## src/rtl/if_branch_stash_pkg.sv

```systemverilog
// Shared branch-prediction types and constants, used by the stash and the predictor.
package if_branch_stash_pkg;

    localparam int          PC_W       = 32;
    localparam logic [31:0] INSTR_STEP = 32'd4;

    typedef struct packed {
        logic [PC_W-1:0] pc;
        logic [PC_W-1:0] target;
        logic            pred;
    } stash_entry_t;

    // 2-bit saturating counter encodings used by the GShare tables.
    typedef enum logic [1:0] {
        NTAKE       = 2'b00,
        TAKE        = 2'b01,
        NTAKE_NTAKE = 2'b10,
        TAKE_TAKE   = 2'b11
    } bp_cnt_e;

    // Fall-through PC of a branch; wraps modulo 2^32.
    function automatic logic [PC_W-1:0] next_seq_pc(input logic [PC_W-1:0] pc);
        return pc + INSTR_STEP;
    endfunction

endpackage

```

## src/rtl/if_branch_stash_fifo.sv

```systemverilog
// Generic circular buffer of stash entries with push, pop and clear.
// A clear in the same cycle as a pop leaves the buffer empty at the popped position.
module if_branch_stash_fifo
    import if_branch_stash_pkg::*;
#(
    parameter int DEPTH = 4,
    parameter int PTR_W = 2
) (
    input  logic             clk,
    input  logic             reset,
    input  logic             push,
    input  stash_entry_t     push_data,
    input  logic             pop,
    input  logic             clear,
    output stash_entry_t     head_data,
    output logic             head_valid,
    output logic [PTR_W:0]   count
);

    stash_entry_t     mem [DEPTH];
    logic [DEPTH-1:0] valid;
    logic [PTR_W-1:0] head;
    logic [PTR_W-1:0] tail;
    logic [PTR_W-1:0] head_next;
    logic             wr;
    logic [PTR_W:0]   count_next;

    assign wr         = push && !clear;
    assign head_next  = pop ? head + PTR_W'(1) : head;
    assign count_next = count + {{PTR_W{1'b0}}, wr} - {{PTR_W{1'b0}}, pop};
    assign head_data  = mem[head];
    assign head_valid = valid[head];

    // Entry payload storage; not reset, qualified by the valid bits.
    always_ff @(posedge clk) begin
        if (wr) begin
            mem[tail] <= push_data;
        end
    end

    // Pointer, occupancy and per-entry valid tracking.
    always_ff @(posedge clk) begin
        if (reset) begin
            head  <= '0;
            tail  <= '0;
            count <= '0;
            valid <= '0;
        end else if (clear) begin
            head  <= head_next;
            tail  <= head_next;
            count <= '0;
            valid <= '0;
        end else begin
            head  <= head_next;
            count <= count_next;
            if (pop) begin
                valid[head] <= 1'b0;
            end
            if (wr) begin
                valid[tail] <= 1'b1;
                tail        <= tail + PTR_W'(1);
            end
        end
    end

endmodule

```

## src/rtl/if_branch_stash.sv

```systemverilog
// In-order stash of in-flight conditional branches between IF and EX.
// Trains the predictor on every resolve and redirects fetch on a mispredict.
module if_branch_stash
    import if_branch_stash_pkg::*;
#(
    parameter int DEPTH = 4,
    parameter int PTR_W = 2
) (
    input  logic             clk,
    input  logic             reset,
    input  logic             push_valid,
    input  logic [31:0]      push_pc,
    input  logic [31:0]      push_target,
    input  logic             push_pred,
    output logic             full,
    input  logic             resolve_valid,
    input  logic             resolve_take,
    input  logic             flush,
    output logic             pc_jmp_feedback,
    output logic             pc_jmp_take,
    output logic [31:0]      pc_stash_base,
    output logic             redirect_valid,
    output logic [31:0]      redirect_pc,
    output logic [PTR_W:0]   count
);

    localparam logic [PTR_W:0] DEPTH_C = (PTR_W + 1)'(DEPTH);

    stash_entry_t push_entry;
    stash_entry_t head_entry;
    logic         head_valid;
    logic         push_ok;
    logic         resolve_ok;
    logic         mispredict;

    // full reflects start-of-cycle occupancy, so a push while full is dropped
    // even if a resolve frees a slot in the same cycle.
    assign full       = (count == DEPTH_C);
    assign push_ok    = push_valid && !full && !flush;
    assign resolve_ok = resolve_valid && (count != '0) && head_valid && !flush;
    assign mispredict = resolve_ok && (resolve_take != head_entry.pred);

    assign push_entry = '{pc: push_pc, target: push_target, pred: push_pred};

    if_branch_stash_fifo #(
        .DEPTH (DEPTH),
        .PTR_W (PTR_W)
    ) u_fifo (
        .clk        (clk),
        .reset      (reset),
        .push       (push_ok),
        .push_data  (push_entry),
        .pop        (resolve_ok),
        .clear      (flush || mispredict),
        .head_data  (head_entry),
        .head_valid (head_valid),
        .count      (count)
    );

    // Registered training and redirect strobes, one cycle after the resolve.
    always_ff @(posedge clk) begin
        if (reset) begin
            pc_jmp_feedback <= 1'b0;
            pc_jmp_take     <= 1'b0;
            pc_stash_base   <= '0;
            redirect_valid  <= 1'b0;
            redirect_pc     <= '0;
        end else begin
            pc_jmp_feedback <= resolve_ok;
            redirect_valid  <= mispredict;
            if (resolve_ok) begin
                pc_jmp_take   <= resolve_take;
                pc_stash_base <= head_entry.pc;
            end
            if (mispredict) begin
                redirect_pc <= resolve_take ? head_entry.target : next_seq_pc(head_entry.pc);
            end
        end
    end

endmodule

```

## config.mk

```make
export PLATFORM = asap7
export DESIGN_NAME = if_branch_stash
export DESIGN_NICKNAME = d
export VERILOG_FILES = /design/src/rtl/if_branch_stash_pkg.sv /design/src/rtl/if_branch_stash_fifo.sv /design/src/rtl/if_branch_stash.sv
export SDC_FILE = /design/constraint.sdc
export NUM_CORES = 1
export LEC_CHECK = 0
export BUFFER_PORTS_ARGS = -buffer_cell BUFx3_ASAP7_75t_R
export CAP_MARGIN = 0
export CELL_PAD_IN_SITES_DETAIL_PLACEMENT = 1
export CELL_PAD_IN_SITES_GLOBAL_PLACEMENT = 1
export CORE_UTILIZATION = 25
export CORNER = BC
export CTS_BUF_LIST = BUFx8_ASAP7_75t_R BUFx16f_ASAP7_75t_R
export DETAILED_ROUTE_END_ITERATION = 6
export GPL_TIMING_DRIVEN = 0
export PLACE_DENSITY_LB_ADDON = 0.2
export SLEW_MARGIN = 10
export SYNTH_ARGS = -nofsm -noshare
export SYNTH_HDL_FRONTEND = slang
export SYNTH_SLANG_ARGS = --single-unit
```

## constraint.sdc

```tcl
# times in ps, capacitances in fF
create_clock -name clk -period 440 [get_ports clk]
set_input_delay 44 -clock clk [delete_from_list [all_inputs] [get_ports clk]]
set_output_delay 44 -clock clk [all_outputs]
set_load 2 [all_outputs]
```

==> out/metrics.cfg, run 1 <==
[logic_synthesis]
ys.flop_type = DFFHQNx1
avgSynthCellArea_sq_um = 0.128
syn_area_sq_um = 228
yosys_warnings = 1
yosysUniqueCellTypes = 41
synth_nets = 1848
synthArstFlopShare_pct = 0
synthCells = 1776
ys_ff_latch = 338
ys_seq_area_share_pct = 43.3

[layout]
final_util_pct = 29.4
drive_gt1_share_pct = 39.8
final_cells = 2361
antennaDiodeCount = 0
final_common_cell = DFFHQNx1
mostFrequentLayoutCells = DFFHQNx1 (338), AO21x1 (294), BUFx2 (228)
fillers = 4904
synthToLayoutAreaGrowth_pct = 16.5
num-nets-final = 2141

[detailed_routing]
routed_wl_mm = 7.36
drt_iter0_markers = 309
route.vias.total = 16900
drtAntennaViolNets = 0
wl_per_cell_um = 3.12
drt_first_pass_iters = 4
drc = 0
via_per_inst = 7.17

[worst_setup_path]
worstSetupPathType = flip-flop to flip-flop
startpoint_type = flip-flop
reg2reg_depth = 12
crit_fanout = 10
critPathSlowestCell = DFFHQNx1
reg2reg_slack_ps = 62
crit_path_end = u_fifo.count[2]
cp-startpoint = u_fifo.head[1]
path_cells = INVx1 > OA211x2 > OA21x2 > BUFx3 > AND3x2 > BUFx2 > BUFx2 > OR4x1 > FAx1 > XNOR2x2 > XNOR2x2 > AND3x1
worstReg2RegEnd = u_fifo.count[2]
critical_path.endpoint_type = flip-flop
worstPathRequired_ps = 501
slowest_delay_ps = 51
cp_data_arrival_time_ps = 439
r2r_start = u_fifo.head[1]

[sta]
finalCriticalPeriod_ps = 378
slew_viol_final = 0
tightest_slew_ps = 63.6
finalHoldViolations = 0
setup_ws_ps = 61.9
setup_tns_ps = 0
clock_skew_ps = 7.36
fin_crit_sh_pct = 85.9
rsz0062_at_grt = false
maxSlewHeadroom_pct = 80.1
setup_viol = 0
max_freq_mhz = 2650

[clock_tree]
clk_path_buf_depth = 3
h-tree-depth = 1
cts.repair.resized = 0
insertion_delay_ps = 71
cts-buffers-inserted = 20
cts_sinks = 338
tritoncts = done
post-cts-setup-buffers = 0
cts.clk_slew.worst_paths_ps = 16
root_buffer = BUFx8

[global_routing]
grt_pass1_vias = 15500
grt_util_all_layers_pct = 8.35
grt_use_m2_pct = 21.0
grt-busiest-layer = M2
grt_pass1_wl_mm = 10.3
grt_overflow_total = 0
grt_use_m4_pct = 1.54
grt_max_degree = 24
grt_use_m3_pct = 16.7

[place]
post-place-ws_ps = 65.7
place_congestion = 0.572
place_hpwl_mm = 5.52
numPortBuffers = 140
dp_cells = 2194

[die]
die_x_um = 32.2
io_pins = 142
die_y_um = 32.2
core_area_sq_um = 903
dieArea_sq_um = 1040
initial_utilization_pct = 25.2
row_count = 111

[power_and_ir_drop]
p_leak_nw = 181
power.density_nw_per_um2 = 11500
ir_worst_vdd_v = 0.00348
power_frac_seq_pct = 50.9
p_clk_share_pct = 29.3
p_int_w = 0.00222
comb_power_share_pct = 19.8
power.switching_w = 0.000815
switching_share_pct = 26.8

[worst_hold_path]
hold_class = input port to flip-flop

[status]
status = complete, no violations

[run]
cap_violations = 0

-- logic make-up after synthesis --
kind of cell / share of synthesized area (%)
AOI/OAI and AO/OA: 25.0
xor gates and xnor gates: 1.57
adders and majority gates: 0.0896
buffers and inverters: 8.43
DFF: 43.3
and+or+nand+nor: 21.7
-- worst min-delay path by stage --
stage                          startpoint  slack (ps)                 to  depth (start not counted)
after global placement     redirect_pc[7]          43     redirect_pc[7]                          1
after detailed placement   redirect_pc[7]          44     redirect_pc[7]                          1
after global routing      push_target[21]         0.2  u_fifo.mem[3][22]                          3
after CTS                     push_pc[30]         0.3  u_fifo.mem[2][63]                          3
final                     push_target[21]           2  u_fifo.mem[3][22]                          3
after floorplan            redirect_pc[4]          39     redirect_pc[4]                          1
-- sequential cells by signal (all words and copies together) (netlist names) --
| signal | count |
|---|---|
| pc_stash_base | 32 |
| u_fifo.tail | 2 |
| u_fifo.valid | 4 |
| pc_jmp_feedback | 1 |
| redirect_valid | 1 |
| u_fifo.count | 3 |
| u_fifo.head | 2 |
| redirect_pc | 32 |
| pc_jmp_take | 1 |
| u_fifo.mem | 260 |
-- repair_timing --
action | CTS | global route
endpoints found under the hold margin | 262 | 2
hold buffers | 129 | 2
setup endpoints to repair | 0 | 0
-- cell usage after synthesis (all sizes together), types with 9 or more instances --
| master | instances | area (sq um) |
|---|---|---|
| AND3 | 22 | 2.07 |
| OR4 | 9 | 0.919 |
| NAND2 | 122 | 10.7 |
| BUF | 132 | 11.5 |
| AND2 | 83 | 7.26 |
| DFFHQN | 338 | 98.6 |
| OAI21 | 22 | 2.57 |
| OR2 | 68 | 5.95 |
| XOR2 | 10 | 1.63 |
| INV | 174 | 7.67 |
| AOI21 | 13 | 1.52 |
| NOR2 | 217 | 19.0 |
| OA21 | 47 | 4.80 |
| OR3 | 24 | 2.10 |
| AO21 | 294 | 25.7 |
| XNOR2 | 12 | 1.94 |
| OA211 | 154 | 18.0 |
-- layout make-up --
class	instances	area, sq um	share of cell area [%]
well taps	278	8.11	3.05
flip-flops and latches	338	98.6	37.1
clock inverters	11	0.700	0.264
inverters	174	7.67	2.89
clock buffers	25	7.00	2.64
multi-input cells	1132	110	41.5
repair buffers	271	21.8	8.21
plain buffers	132	11.5	4.35
-- power groups by stage --
stage                     sequential (W)  combinational (W)  clock [W]
after floorplan                  0.00157           0.000475          0
after global placement           0.00158           0.000567          0
after detailed placement         0.00159           0.000572          0
after CTS                        0.00155           0.000601   0.000903
after global routing             0.00156           0.000630   0.000934
final                            0.00155           0.000601   0.000892
-- layer usage --
| layer | wire [um] | share of wire, % |
|---|---|---|
| M7 | 0 | 0 |
| M2 | 3330 | 45 |
| M6 | 0 | 0 |
| M5 | 142 | 1.9 |
| M4 | 467 | 6.3 |
| M3 | 3430 | 47 |
-- critical path: cells and delay by family (launching register included) --
family                     cells  cell delay, ps
and+or+nand+nor                3              72
buffers and inverters          4             108
DFF                            1              51
adders and majority gates      1              20
AOI/OAI and AO/OA              2              60
xor gates and xnor gates       2              49
-- through the flow --
stage | power (W) | hold WS [ps] | cell area (sq um)
floorplan | 0.00205 | 39.1 | 228
global placement | 0.00215 | 42.7 | 248
detailed placement | 0.00216 | 43.6 | 248
CTS | 0.00305 | 0.254 | 265
global route | 0.00312 | 0.184 | 265
finish | 0.00304 | 2.44 | 265
Note: power is estimated with default switching activity, not from simulation.
==> run 2, diff against run 1 <==
Settings changed: CORE_UTILIZATION 25 to 48.
==> run 2 against run 1 <==
  * Clock power down 5.7%
  * Worst hold slack worse by 0.15 ps
  * Sequential share of layout area increased by 0.76 points
  * Critical path type unchanged
  * Worst setup slack better by 16 ps
  * Final cell count decreased by 6.0%
  * Sequential cell count did not move
==> out/metrics.cfg, run 2 (synthesis results as in run 1) <==
[worst_setup_path]
cp_data_arrival_time_ps = 422
reg2reg_depth = 12
worstPathRequired_ps = 500
startpoint_type = flip-flop
crit_fanout = 10
worstSetupPathType = flip-flop to flip-flop
critical_path.endpoint_type = flip-flop

[detailed_routing]
drc = 0
drt_first_pass_iters = 4
drtAntennaViolNets = 0
routed-wl-m4_um = 660
dr_wl_m3_mm = 2.92
wl_per_cell_um = 2.81
route.vias.total = 16800
via_per_inst = 7.58
m2_length_mm = 2.54
routed_wl_mm = 6.24
drt_iter0_markers = 363

[layout]
largest_reg_flops = 260
final_cells = 2219
mostFrequentLayoutCells = DFFHQNx1 (338), AO21x1 (294), NOR2x1 (217)
top_regs = u_fifo.mem x260, pc_stash_base x32, redirect_pc x32
antennaDiodeCount = 0
drive_gt1_share_pct = 39.0
regMostFlops = u_fifo.mem
num-nets-final = 2119
final_common_cell = DFFHQNx1
fillers = 3369
stdcell_area_sq_um = 260
final_util_pct = 55.5
synthToLayoutAreaGrowth_pct = 14.2

[clock_tree]
cts_hold_buf = 96
post-cts-setup-buffers = 0
insertion_delay_ps = 70
cts.clk_slew.worst_paths_ps = 16
root_buffer = BUFx8
clk_path_buf_depth = 3
cts-buffers-inserted = 19
h-tree-depth = 1
cts.repair.resized = 0
tritoncts = done
cts_sinks = 338

[status]
status = complete, no violations

[power_and_ir_drop]
p_leak_nw = 179
power.density_nw_per_um2 = 11500
ir_worst_vdd_v = 0.00551
total_power_w = 0.00298

[die]
io_pins = 142
row_count = 80
initial_utilization_pct = 48.6
die_y_um = 23.8
core_area_sq_um = 469
dieArea_sq_um = 566
die_x_um = 23.8

[place]
place_hpwl_mm = 4.62
place_area_sq_um = 245
place_congestion = 0.597
numPortBuffers = 140
dp_cells = 2076

[global_routing]
grt-busiest-layer = M2
grt_use_m2_pct = 32.6
grt_util_all_layers_pct = 12.9
grt_overflow_total = 0
grt_use_m4_pct = 2.59
grt_use_m3_pct = 25.9
grt_max_degree = 27
grt_pass1_vias = 15400
grt_pass1_wl_mm = 9.02

[worst_hold_path]
holdPathStages = 3
hold_class = input port to flip-flop

[sta]
finalHoldViolations = 0
clock_skew_ps = 8.12
max_freq_mhz = 2760
setup_tns_ps = 0
slew_viol_final = 0
fin_crit_sh_pct = 82.3
finalCriticalPeriod_ps = 362
rsz0062_at_grt = false
setup_viol = 0
tightest_slew_ps = 61.2
maxSlewHeadroom_pct = 80.9

[run]
cap_violations = 0

==> run 2: worst max-delay path, cell delays in order, from the launching register on <==
cell      delay (ps)
DFFHQNx1          51
INVx1             28
OA211x2           40
OA21x2            17
BUFx3             19
AND3x2            20
BUFx2             24
BUFx2             30
OR4x1             34
FAx1              19
XNOR2x2           28
XNOR2x2           20
AND3x1            17
==> run 2: through the flow <==
stage / hold WS (ps) / setup WS (ps)
2_1_floorplan: 39.1 / 119
3_3_place_gp: 41.9 / 79.3
3_5_place_dp: 42.1 / 77.3
4_1_cts: 0.0145 / 80.8
5_1_grt: 0.0121 / 73.0
6_report: 2.29 / 77.8
==> run 2: metal layers <==
layer  up-vias  part of all wire (%)
M7           -                     0
M6           0                     0
M5           0                   1.9
M4         101                    11
M3         916                    47
M2        9413                    41
M1        6398                     -
==> run 2: final cells by class <==
| cell class | instances | area (sq um) | share of cell area (%) |
|---|---|---|---|
| multi-input cells | 1132 | 110 | 42.3 |
| flip-flops and latches | 338 | 98.6 | 37.9 |
| repair buffers | 250 | 20.3 | 7.79 |
| plain buffers | 132 | 11.5 | 4.43 |
| inverters | 174 | 7.67 | 2.95 |
| clock buffers | 21 | 6.15 | 2.37 |
| well taps | 160 | 4.67 | 1.79 |
| clock inverters | 12 | 1.17 | 0.449 |
==> run 2: report_power, final <==
group | total (W) | switching, W | internal [W]
Sequential | 0.00155 | 0.000126 | 0.00142
Combinational | 0.000591 | 0.000249 | 0.000343
Clock | 0.000841 | 0.000431 | 0.000410
==> run 2: final timing paths <==
path         slack, ps            start           endpoint
max reg2reg         78   u_fifo.head[1]    u_fifo.count[2]
max                 78   u_fifo.head[1]    u_fifo.count[2]
min                  2  push_target[23]  u_fifo.mem[1][24]
min reg2reg         42   redirect_pc[7]     redirect_pc[7]
==> run 3, diff against run 2 <==
Settings changed: ABC_AREA set to 1, CORE_UTILIZATION 48 to 44.
Clock period 440 ps to 300 ps, I/O delays scaled along.
==> run 3 against run 2 <==
  * Final cell count up 9.5%
  * Cell area up 10%
  * Synthesized cell count up 4.8%
  * Critical path depth up 3
  * Total power up 69%
  * Maximum frequency up 23%
  * Synthesized area up 5.9%
  * Worst setup slack worse by 72 ps
  * Clock power up 58%
  * Via count up 6.6%
  * Sequential cell count unchanged
  * Critical path type unchanged
  * Largest cell class unchanged
  * Highest routed layer unchanged
==> out/metrics.cfg, run 3 <==
[status]
status = complete, no violations

[sta]
max_freq_mhz = 3400
maxSlewHeadroom_pct = 82.6
whs_ps = 3.18
setup_viol = 0
fin_crit_sh_pct = 97.9
tightest_slew_ps = 55.5
finalHoldViolations = 0
slew_viol_final = 0
clock_skew_ps = 8.35
finalCriticalPeriod_ps = 294

[die]
dieArea_sq_um = 646
initial_utilization_pct = 44.4
io_pins = 142
row_count = 86
die_y_um = 25.4
die_x_um = 25.4
core_area_sq_um = 543

[logic_synthesis]
synth-xor-area-share_pct = 0.532
syn_area_sq_um = 241
synthCells = 1862
synthAdderAreaFrac_pct = 0.0846
ys_ff_latch = 338
synth_most_common_cell = NAND2x1
yosysUniqueCellTypes = 36
synth_commonest_cells = NAND2x1 (368), OA21x2 (347), DFFHQNx1 (338)
synth_nets = 1934
synth_comb_area_leader = compound AO/OA/AOI/OAI gates
yosys-top-cells-area = DFFHQNx1 (41%), OA21x2 (15%), NAND2x1 (13%), NOR2x1 (5.4%), OA22x2 (3.5%)
synth_top_area_share_pct = 40.9
ys_seq_area_share_pct = 40.9
ys.flop_type = DFFHQNx1
synth_area_leader_cell = DFFHQNx1
avgSynthCellArea_sq_um = 0.130
synth-compound-area-share_pct = 28.8
yosys_warnings = 1
synthArstFlopShare_pct = 0
synth_simple_gate_area_share_pct = 22.2

[clock_tree]
clk_path_buf_depth = 3
h-tree-depth = 1
cts.clk_slew.worst_paths_ps = 14
tritoncts = done
cts-buffers-inserted = 20
root_buffer = BUFx8
insertion_delay_ps = 73
cts_sinks = 338

[worst_setup_path]
cp-startpoint = u_fifo.head[1]
slowest_delay_ps = 38
crit_fanout = 10
r2r_start = u_fifo.head[1]
worstPathRequired_ps = 361
critical_path.endpoint_type = flip-flop
critPathSlowestCell = DFFHQNx1
startpoint_type = flip-flop
cp_data_arrival_time_ps = 354
path_cells = BUFx6f > INVx8 > NOR2x2 > INVx4 > OAI22x1 > OAI21x1 > INVx2 > NAND2x2 > OAI21x1 > NOR2x2 > NAND2x2 > BUFx6f > BUFx12f > NAND2x1 > OA21x2
worstSetupPathType = flip-flop to flip-flop

[global_routing]
grt_overflow_total = 0
grt_pass1_wl_mm = 9.87
grt_util_all_layers_pct = 12.3
grt_pass1_vias = 16800
grt_max_degree = 25
grt-busiest-layer = M2
grt_use_m2_pct = 31.0
grt_use_m4_pct = 1.94
grt_use_m3_pct = 24.7

[place]
dp_cells = 2174
place_congestion = 0.615
place_hpwl_mm = 4.88
numPortBuffers = 140
place_area_sq_um = 258

[power_and_ir_drop]
switching_share_pct = 29.2
power.density_nw_per_um2 = 17600
p_clk_share_pct = 26.4
comb_power_share_pct = 25.5
ir_worst_vdd_v = 0.00562
power.switching_w = 0.00147
p_int_w = 0.00357
total_power_w = 0.00504
power_frac_seq_pct = 48.1
p_leak_nw = 194

[worst_hold_path]
hold_class = input port to flip-flop
hp-start = push_pc[31]

[layout]
largest_reg_flops = 260
mostFrequentLayoutCells = NAND2x1 (350), OA21x2 (347), DFFHQNx1 (337)
drive_gt1_share_pct = 44.9
regMostFlops = u_fifo.mem
antennaDiodeCount = 0
final_cells = 2430
num-nets-final = 2316
final_common_cell = NAND2x1
stdcell_area_sq_um = 286
top_regs = u_fifo.mem x260, pc_stash_base x32, redirect_pc x32
synthToLayoutAreaGrowth_pct = 18.7

[run]
cap_violations = 0

[detailed_routing]
route.vias.total = 17900
drc = 0
drt_first_pass_iters = 4
drt_iter0_markers = 242
wl_per_cell_um = 2.74
via_per_inst = 7.38
routed_wl_mm = 6.67
drtAntennaViolNets = 0

==> run 3: changes by cell type after synthesis, moves of 23 or more <==
cell	previous run	this run
OA211x2	154	3
OR3x1	24	1
OR2x2	68	8
NAND2x1	122	368
BUFx2	97	70
AO21x1	294	76
OAI21x1	22	55
OA22x2	1	58
OA21x2	47	347
AOI21x1	13	68
NOR2x1	217	149
AND2x2	83	33
==> run 3: repair_timing <==
item,in CTS,in global routing
pin swaps,11,19
gates resized for setup,26,41
gates cloned,0,0
endpoints found under the setup margin,287,276
endpoints found under the hold margin,285,13
setup buffers,7,16
hold buffers,194,4
==> run 3: kinds of logic (layout without fill, tap and decap cells) <==
kind of cell    after synthesis  after routing
compound gates              636            636
flops                       338            338
buf+inv                     288            684
simple gates                591            591
xor+xnor                      8              8
fa+ha+maj                     1              1
==> run 3: worst max-delay path: cells and delay by family (launching register included) <==
family	cells	cell delay, ps
AOI/OAI and AO/OA	4	56
buffers and inverters	6	93
DFF	1	38
and+or+nand+nor	5	72
==> run 3: power by group through the flow <==
stage / Clock [W] / Combinational, W / Sequential, W
3_5_place_dp: 0 / 0.00118 / 0.00248
5_1_grt: 0.00139 / 0.00134 / 0.00244
2_1_floorplan: 0 / 0.00102 / 0.00246
4_1_cts: 0.00134 / 0.00126 / 0.00243
6_report: 0.00133 / 0.00129 / 0.00242
3_3_place_gp: 0 / 0.00117 / 0.00247
==> run 3: layout make-up <==
type | count | area, sq um
multi-input cells | 1236 | 126
well taps | 172 | 5.02
repair buffers | 361 | 28.9
inverters | 170 | 7.76
plain buffers | 117 | 11.5
flip-flops and latches | 338 | 98.6
clock inverters | 11 | 1.05
clock buffers | 25 | 7.14
fillers | 3772 | 257
==> run 3: final timing paths <==
| check | depth (start not counted) | to | slack (ps) |
|---|---|---|---|
| max | 15 | u_fifo.mem[0][59] | 6 |
| min | 4 | u_fifo.mem[3][64] | 3 |
| max reg2reg | 15 | u_fifo.mem[0][59] | 6 |
| min reg2reg | 2 | u_fifo.mem[0][33] | 45 |
==> run 3: stage by stage <==
| stage | util [%] | worst slack [ps] | TNS (ps) |
|---|---|---|---|
| 3_5_place_dp | 47.6 | -41.4 | -7779 |
| 4_1_cts | 52.0 | 0.231 | 0 |
| 2_1_floorplan | - | 11.3 | 0 |
| 3_3_place_gp | 47.6 | -37.9 | -7843 |
| 6_report | 52.7 | 6.24 | 0 |
| 5_1_grt | 52.7 | -0.953 | -2.45 |
==> run 3: metal layers <==
metal	share of wire, %	routed length [um]	vias to the layer above
M1	-	-	6824
M2	43	2900	10200
M3	47	3140	801
M4	6.7	449	110
M5	2.7	181	0
M6	0	0	0
M7	0	0	-
